[config.mk]
export PLATFORM = asap7
export DESIGN_NAME = multi_receiver_pulse_capture
export DESIGN_NICKNAME = d
export VERILOG_FILES = /design/src/rtl/pulse_capture_pkg.sv /design/src/rtl/pulse_capture_channel.sv /design/src/rtl/multi_receiver_pulse_capture.sv
export SDC_FILE = /design/constraint.sdc
export NUM_CORES = 2
export LEC_CHECK = 0
export BUFFER_PORTS_ARGS = -buffer_cell BUFx4_ASAP7_75t_R
export CORE_UTILIZATION = 62
export CORNER = TC
export DETAILED_ROUTE_END_ITERATION = 10
export PLACE_DENSITY = 0.9
export SYNTH_ARGS = -nofsm -noshare
export SYNTH_HDL_FRONTEND = slang
export SYNTH_SLANG_ARGS = --single-unit
export TNS_END_PERCENT = 100
[constraint.sdc]
# times in ps, capacitances in fF
create_clock -name clk_96MHz -period 620 [get_ports clk_96MHz]
set_input_delay 62 -clock clk_96MHz [delete_from_list [all_inputs] [get_ports clk_96MHz]]
set_output_delay 62 -clock clk_96MHz [all_outputs]
set_load 2 [all_outputs]
[src/rtl/pulse_capture_pkg.sv]
// pulse_capture_pkg: shared record type, capture FSM states and default parameters
// for the multi-receiver pulse capture block.
package pulse_capture_pkg;

    function automatic int ch_width(input int n);
        return (n > 1) ? $clog2(n) : 1;
    endfunction

    localparam int N_RECEIVERS_DEF      = 4;
    localparam int TS_WIDTH_DEF         = 24;
    localparam int PW_WIDTH_DEF         = 16;
    localparam int MIN_PULSE_CYCLES_DEF = 48;
    localparam int FIFO_DEPTH_DEF       = 16;
    localparam bit ENV_ACTIVE_LOW_DEF   = 1'b1;
    localparam int CH_W_DEF             = ch_width(N_RECEIVERS_DEF);

    typedef enum logic {IDLE, ACTIVE} cap_state_e;

    typedef struct packed {
        logic [CH_W_DEF-1:0]     channel;
        logic [TS_WIDTH_DEF-1:0] timestamp;
        logic [PW_WIDTH_DEF-1:0] width;
        logic                    timeout;
    } pulse_rec_t;

endpackage

[src/rtl/pulse_capture_channel.sv]
// pulse_capture_channel: one receiver lane -- envelope synchroniser, edge detect,
// capture FSM and a single-entry holding register.
//  clk_96MHz, reset_n   clock, asynchronous active-low reset
//  e_in                 raw envelope pin (asynchronous)
//  configured           lane enable; dropping it mid-pulse aborts the pulse
//  system_timestamp     free-running time base
//  clear_overflow       clears overflow_sticky (a simultaneous drop wins)
//  grant                arbiter takes the held record this cycle
//  hold_valid/hold_rec  held record presented to the arbiter
//  overflow_sticky      a record was dropped since the last clear
module pulse_capture_channel
    import pulse_capture_pkg::*;
#(
    parameter int TS_WIDTH         = TS_WIDTH_DEF,
    parameter int PW_WIDTH         = PW_WIDTH_DEF,
    parameter int MIN_PULSE_CYCLES = MIN_PULSE_CYCLES_DEF,
    parameter bit ENV_ACTIVE_LOW   = ENV_ACTIVE_LOW_DEF,
    parameter int CH_IDX           = 0
) (
    input  logic                clk_96MHz,
    input  logic                reset_n,
    input  logic                e_in,
    input  logic                configured,
    input  logic [TS_WIDTH-1:0] system_timestamp,
    input  logic                clear_overflow,
    input  logic                grant,
    output logic                hold_valid,
    output pulse_rec_t          hold_rec,
    output logic                overflow_sticky
);
    localparam logic ENV_IDLE = ENV_ACTIVE_LOW;

    logic sync1_q, sync1_d, sync2_q, sync2_d, env_q, env_d;
    logic [2:0] live_q, live_d;
    logic rise_q, rise_d, fall_q, fall_d;
    cap_state_e state_q, state_d;
    logic [TS_WIDTH-1:0] start_q, start_d;
    logic [PW_WIDTH-1:0] width_q, width_d;
    logic hold_valid_q, hold_valid_d, ovf_q, ovf_d, done;
    pulse_rec_t hold_q, hold_d;

    always_comb begin
        sync1_d = e_in;
        sync2_d = sync1_q;
        env_d = sync2_q;
        // Edges count only once the pipeline holds real pin samples, so a pin
        // already active when reset releases is not mistaken for a new pulse.
        live_d = {live_q[1:0], 1'b1};
        rise_d = live_q[2] && (sync2_q != ENV_IDLE) && (env_q == ENV_IDLE);
        fall_d = live_q[2] && (sync2_q == ENV_IDLE) && (env_q != ENV_IDLE);
        state_d = state_q;
        start_d = start_q;
        width_d = width_q;
        done = 1'b0;
        hold_valid_d = hold_valid_q && !grant;
        hold_d = hold_q;
        ovf_d = ovf_q && !clear_overflow;
        if (state_q == IDLE) begin
            if (rise_q && configured) begin
                state_d = ACTIVE;
                start_d = system_timestamp;
                width_d = PW_WIDTH'(1);
            end
        end else if (!configured) begin
            state_d = IDLE;
        end else if (fall_q) begin
            state_d = IDLE;
            done = 32'(width_q) >= MIN_PULSE_CYCLES;
        end else if (!(&width_q)) begin
            width_d = width_q + PW_WIDTH'(1);
        end
        if (done) begin
            if (hold_valid_q && !grant) begin
                ovf_d = 1'b1;
            end else begin
                hold_valid_d = 1'b1;
                hold_d = '{channel: CH_W_DEF'(CH_IDX), timestamp: start_q, width: width_q, timeout: &width_q};
            end
        end
    end

    always_ff @(posedge clk_96MHz or negedge reset_n) begin
        if (!reset_n) begin
            sync1_q      <= ENV_IDLE;
            sync2_q      <= ENV_IDLE;
            env_q        <= ENV_IDLE;
            live_q       <= '0;
            rise_q       <= 1'b0;
            fall_q       <= 1'b0;
            state_q      <= IDLE;
            start_q      <= '0;
            width_q      <= '0;
            hold_valid_q <= 1'b0;
            hold_q       <= '0;
            ovf_q        <= 1'b0;
        end else begin
            sync1_q      <= sync1_d;
            sync2_q      <= sync2_d;
            env_q        <= env_d;
            live_q       <= live_d;
            rise_q       <= rise_d;
            fall_q       <= fall_d;
            state_q      <= state_d;
            start_q      <= start_d;
            width_q      <= width_d;
            hold_valid_q <= hold_valid_d;
            hold_q       <= hold_d;
            ovf_q        <= ovf_d;
        end
    end

    assign hold_valid = hold_valid_q;
    assign hold_rec = hold_q;
    assign overflow_sticky = ovf_q;

endmodule

[src/rtl/multi_receiver_pulse_capture.sv]
// multi_receiver_pulse_capture: timestamps envelope pulses from N receivers and
// queues the records through a round-robin arbiter into a show-ahead FIFO.
//  clk_96MHz, reset_n      clock, asynchronous active-low reset
//  e_in, configured        per-channel envelope pins and enables
//  system_timestamp        free-running time base
//  clear_overflow          clears overflow_sticky
//  out_ready/out_valid     output handshake; head pops on valid && ready
//  out_channel/_timestamp/_width/_timeout  head record fields
//  fifo_level              FIFO occupancy
//  overflow_sticky         per-channel dropped-record flags
module multi_receiver_pulse_capture
    import pulse_capture_pkg::*;
#(
    parameter int N_RECEIVERS      = N_RECEIVERS_DEF,
    parameter int TS_WIDTH         = TS_WIDTH_DEF,
    parameter int PW_WIDTH         = PW_WIDTH_DEF,
    parameter int MIN_PULSE_CYCLES = MIN_PULSE_CYCLES_DEF,
    parameter int FIFO_DEPTH       = FIFO_DEPTH_DEF,
    parameter bit ENV_ACTIVE_LOW   = ENV_ACTIVE_LOW_DEF,
    localparam int CH_W            = ch_width(N_RECEIVERS),
    localparam int AW              = $clog2(FIFO_DEPTH),
    localparam int LVL_W           = $clog2(FIFO_DEPTH) + 1
) (
    input  logic                   clk_96MHz,
    input  logic                   reset_n,
    input  logic [N_RECEIVERS-1:0] e_in,
    input  logic [N_RECEIVERS-1:0] configured,
    input  logic [TS_WIDTH-1:0]    system_timestamp,
    input  logic                   clear_overflow,
    input  logic                   out_ready,
    output logic                   out_valid,
    output logic [CH_W-1:0]        out_channel,
    output logic [TS_WIDTH-1:0]    out_timestamp,
    output logic [PW_WIDTH-1:0]    out_width,
    output logic                   out_timeout,
    output logic [LVL_W-1:0]       fifo_level,
    output logic [N_RECEIVERS-1:0] overflow_sticky
);
    logic [N_RECEIVERS-1:0] hold_valid, grant;
    pulse_rec_t hold_rec [N_RECEIVERS];
    logic [CH_W-1:0] last_q, last_d, grant_idx;
    logic grant_any, room, pop, push;
    logic stage_valid_q, stage_valid_d;
    pulse_rec_t stage_q, stage_d, head;
    pulse_rec_t mem_q [FIFO_DEPTH];
    pulse_rec_t mem_d [FIFO_DEPTH];
    logic [AW-1:0] wr_q, wr_d, rd_q, rd_d;
    logic [LVL_W-1:0] level_q, level_d;

    for (genvar i = 0; i < N_RECEIVERS; i++) begin : g_ch
        pulse_capture_channel #(
            .TS_WIDTH(TS_WIDTH), .PW_WIDTH(PW_WIDTH), .MIN_PULSE_CYCLES(MIN_PULSE_CYCLES),
            .ENV_ACTIVE_LOW(ENV_ACTIVE_LOW), .CH_IDX(i)
        ) u_ch (
            .clk_96MHz(clk_96MHz), .reset_n(reset_n), .e_in(e_in[i]), .configured(configured[i]),
            .system_timestamp(system_timestamp), .clear_overflow(clear_overflow), .grant(grant[i]),
            .hold_valid(hold_valid[i]), .hold_rec(hold_rec[i]), .overflow_sticky(overflow_sticky[i])
        );
    end

    always_comb begin
        pop = out_valid && out_ready;
        push = stage_valid_q;
        // A grant reserves a FIFO slot one cycle ahead, so the staged record
        // must be counted as already occupying the FIFO.
        room = (32'(level_q) + 32'(stage_valid_q) - 32'(pop)) < FIFO_DEPTH;
        grant = '0;
        grant_any = 1'b0;
        grant_idx = last_q;
        for (int o = 1; o <= N_RECEIVERS; o++) begin
            if (room && !grant_any && hold_valid[CH_W'((int'(last_q) + o) % N_RECEIVERS)]) begin
                grant_any = 1'b1;
                grant_idx = CH_W'((int'(last_q) + o) % N_RECEIVERS);
            end
        end
        if (grant_any) grant[grant_idx] = 1'b1;
        last_d = grant_any ? grant_idx : last_q;
        stage_valid_d = grant_any;
        stage_d = grant_any ? hold_rec[grant_idx] : stage_q;
        mem_d = mem_q;
        if (push) mem_d[wr_q] = stage_q;
        wr_d = wr_q + AW'(push);
        rd_d = rd_q + AW'(pop);
        level_d = level_q + LVL_W'(push) - LVL_W'(pop);
    end

    always_ff @(posedge clk_96MHz or negedge reset_n) begin
        if (!reset_n) begin
            last_q        <= '0;
            stage_valid_q <= 1'b0;
            stage_q       <= '0;
            mem_q         <= '{default: '0};
            wr_q          <= '0;
            rd_q          <= '0;
            level_q       <= '0;
        end else begin
            last_q        <= last_d;
            stage_valid_q <= stage_valid_d;
            stage_q       <= stage_d;
            mem_q         <= mem_d;
            wr_q          <= wr_d;
            rd_q          <= rd_d;
            level_q       <= level_d;
        end
    end

    assign head = mem_q[rd_q];
    assign out_valid = level_q != '0;
    assign out_channel = head.channel;
    assign out_timestamp = head.timestamp;
    assign out_width = head.width;
    assign out_timeout = head.timeout;
    assign fifo_level = level_q;

endmodule

==> metrics.md <==
| Metric | Value |
|---|---|
| Worst-Margin Slew | `352.6 ps` |
| Flop-to-flop setup slack | `18 ps` |
| Fin util | `68.12%` |
| PortBufs | `88` |
| Synth unique cells | `37` |
| Pint | `6.668 mW` |
| Reg2reg path depth | `15` |
| Die height | `38.37 um` |
| Final worst slack | `-11.33 ps` |
| # IOs | `89` |
| M4 routed WL | `3490 um` |
| Post-route DRC | `0` |
| WHS | `9.350 ps` |
| Fmax | `1584 MHz` |
| Routed WL | `18630 um` |
| DR WL M3 | `9475 um` |
| Outcome | `finished, violations left` |
| Core area | `0.001313 mm^2` |
| Worst min path class | `in2reg` |
| Fraction of registers with async set/reset | `100.0%` |
| Share of cells above drive strength 1 | `25.88%` |
| Grt total ovfl | `0` |
| Root buffer cell | `BUFx8` |
| Final setup viols | `3` |
| Placer Congestion | `0.5848` |
| CP Capture Type | `output port` |
| Largest net degree at the start of global routing | `144` |
| First-pass GRT wire length | `28250 um` |
| Largest family of logic cells by synthesized area | `compound AO/OA/AOI/OAI gates` |
| Fin nets | `6543` |
| Avg Vias per Cell | `8.382` |
| Avg Cell Area, Syn | `0.1474 um^2` |
| Vias in the first global route | `50200` |
| Leak | `587.8 nW` |
| ANT nets after route | `0` |
| Final Non-Filler Cells | `6890` |
| Clock network power share | `14.5%` |
| XOR/XNOR share of the synthesized area | `0.3716%` |
| Mapped Area | `819.9 um^2` |
| Clk pin slew, worst setup/hold paths | `22 ps` |
| VDD IR-drop max | `5688 uV` |
| Sequential element share of the synthesized area | `51.27%` |
| Net Sw Frac | `37.12%` |
| Area grow syn2layout | `9.078%` |
| M2 wire length | `5350 um` |
| Pwr/cell area | `11860 mW/mm^2` |
| Post-synthesis compound-gate area fraction | `25.50%` |
| Diodes inserted | `0` |
| Crit-path max FO | `125` |
| Post-DP HPWL | `11170 um` |
| Net Sw Power | `3.936 mW` |
| Initial DRT Pass Iterations | `6` |
| Initial Util | `62.45%` |
| WHS Path Cells | `3` |
| Yosys reg bits | `1109` |
| CTS tree | `built` |
| Total die area | `0.001472 mm^2` |
| Clk Latency, worst-skew pair | `119 ps` |
| Worst Skew | `15.90 ps` |
| Global router's overall resource usage | `14.77%` |
| Tmin final | `631.3 ps` |
| Power share of the sequential group | `37.1%` |
| CTS HTree Levels | `2` |
| Logic gate share of total power | `48.4%` |
| Design area | `894.4 um^2` |
| Max Slew Vio Count | `79` |
| Setup CP Type | `reg2out` |
| Post-Place Cells | `6704` |
| Routed via count | `57750` |
| Type of origin of the critical path | `register` |
| Overall die width | `38.37 um` |
| DP Area | `862.8 um^2` |
| Simple-gate share of the synthesized area | `15.84%` |
| MaxCap Viol Count | `0` |
| Avg WL per Cell | `2.703 um` |
| Post-synthesis adder-cell area fraction | `0.02489%` |
| Req. time, crit path | `558 ps` |
| CTS Buf Count | `57` |
| CTS sink cnt | `1109` |
| Failing checks | `slew limit, setup timing` |
| Final hold vios | `0` |
| Cells after Synth | `5561` |
| Cell Rows | `134` |
| Count of warnings emitted by yosys | `1` |
| Most used DFF post-synth | `DFFASRHQNx1` |
| Iter 0 DRT Violations | `2147` |
| Clk buf depth | `3` |
| Period utilization | `101.8%` |
| CP arrival | `569 ps` |
| Slew HR | `-10.19%` |
logic make-up after synthesis:
logic type / Yosys count
AOI/OAI and AO/OA: 2003
xor gates and xnor gates: 19
and+or+nand+nor: 1470
other: 1
adders and majority gates: 1
buffers and inverters: 958
DFF: 1109
cell usage after synthesis, types with 27 or more instances:
cell type,instances,share of area (%)
AND2x2,46,0.49
AND3x1,149,1.6
AO21x1,511,5.5
AO32x1,33,0.47
AOI21x1,234,3.3
BUFx2,470,4.2
BUFx3,27,0.29
DFFASRHQNx1,1109,51
INVx1,454,2.4
NAND2x1,681,7.3
NOR2x1,198,2.1
OA211x2,314,4.5
OA21x2,807,10
OAI21x1,52,0.74
OAI22x1,35,0.62
OR2x2,104,1.1
OR3x1,241,2.6
stage by stage:
| stage | setup TNS (ps) | setup slack (ps) | total power [mW] |
|---|---|---|---|
| final | -22.88 | -11.33 | 10.60 |
| after global routing | -1.708 | -1.708 | 10.87 |
| after global placement | 0 | 27.78 | 8.907 |
| after floorplan | 0 | 34.97 | 8.245 |
| after CTS | 0 | 9.321 | 10.52 |
| after detailed placement | 0 | 20.28 | 8.996 |
layout by cell type, fill, tap and decap left out, types with 8 or more instances in the layout:
cell / count
OR5x1: 8
OAI22x1: 35
AO21x1: 511
OR2x2: 104
XNOR2x2: 15
DFFASRHQNx1: 1109
NAND2x1: 681
TIEHIx1: 1110
BUFx3: 78
OA21x2: 807
BUFx8: 20
OR3x1: 241
AND3x1: 149
OAI21x1: 52
AND2x2: 46
BUFx4: 87
AO222x2: 9
NOR2x1: 198
BUFx2: 80
OA211x2: 314
AO32x1: 33
OR4x1: 23
BUFx10: 24
BUFx16f: 54
AOI21x1: 234
INVx1: 449
BUFx6f: 21
power by group through the flow:
stage                     Combinational [mW]  Clock (mW)  Sequential, mW
after global placement                  4.95           0            3.95
after CTS                               5.06        1.53            3.92
after detailed placement                5.03           0            3.97
final                                   5.13        1.54            3.93
after floorplan                         4.40           0            3.84
after global routing                    5.31        1.59            3.97
metal layers:
layer / track usage (%) / vias up / share of wire [%]
M4: 3.160 / 336 / 19
M5: 1.765 / 6 / 1.6
M7: 0 / - / 0
M6: 0 / 0 / 0.021
M1: - / 19500 / -
M2: 36.70 / 31860 / 29
M3: 31.08 / 6048 / 51
worst max-delay path, cell delays in order, from the launching register on:
cell	delay, ps
DFFASRHQNx1	101
BUFx10	59
OA211x2	83
OR3x1	30
OA211x2	37
AO21x1	25
BUFx4	28
path summary, 6_finish.rpt:
kind / startpoint / to
setup / recovery: rd_q[0]$_DFF_PN0_ / out_timestamp[12]
hold / removal: configured[1] / g_ch[1].u_ch.state_q$_DFF_PN0_
setup reg to reg: fifo_level[0]$_DFF_PN0_ / g_ch[3].u_ch.hold_rec[28]$_DFFE_PN0P_
hold reg to reg: g_ch[2].u_ch.sync1_q$_DFF_PN1_ / g_ch[2].u_ch.env_d$_DFF_PN1_
max in group asynchronous: reset_n / mem_q[296]$_DFFE_PN0P_
min in group asynchronous: reset_n / g_ch[0].u_ch.env_d$_DFF_PN1_
layout make-up:
cell class / instances / area [um^2]
flip-flops and latches: 1109 / 420.4
fillers: 5768 / 418.5
multi-input cells: 3493 / 342.2
tie cells: 1110 / 48.55
repair buffers: 279 / 28.01
clock buffers: 87 / 22.98
inverters: 456 / 20.08
well taps: 336 / 9.798
clock inverters: 20 / 2.362
repair_timing:
action                     4_1_cts  5_1_grt
gates resized for setup          0        1
hold buffers                    75        1
setup buffers                    0        2
setup endpoints to repair        0       48
hold endpoints to repair       166        1
sequential cells by signal (all words and copies together) (netlist names):
name / flops
g_ch.u_ch.hold_valid: 4
fifo_level: 5
rd_q: 4
push: 1
g_ch.u_ch.fall_q: 4
g_ch.u_ch.env_d: 4
mem_q: 688
last_q: 2
g_ch.u_ch.env_q: 4
g_ch.u_ch.width_q: 64
g_ch.u_ch.state_q: 4
g_ch.u_ch.rise_q: 4
g_ch.u_ch.start_q: 96
g_ch.u_ch.live_q: 3
g_ch.u_ch.sync1_q: 4
g_ch.u_ch.hold_rec: 167
wr_q: 4
g_ch.u_ch.overflow_sticky: 4
stage_q: 43
Power figures use the tool's default switching activity.
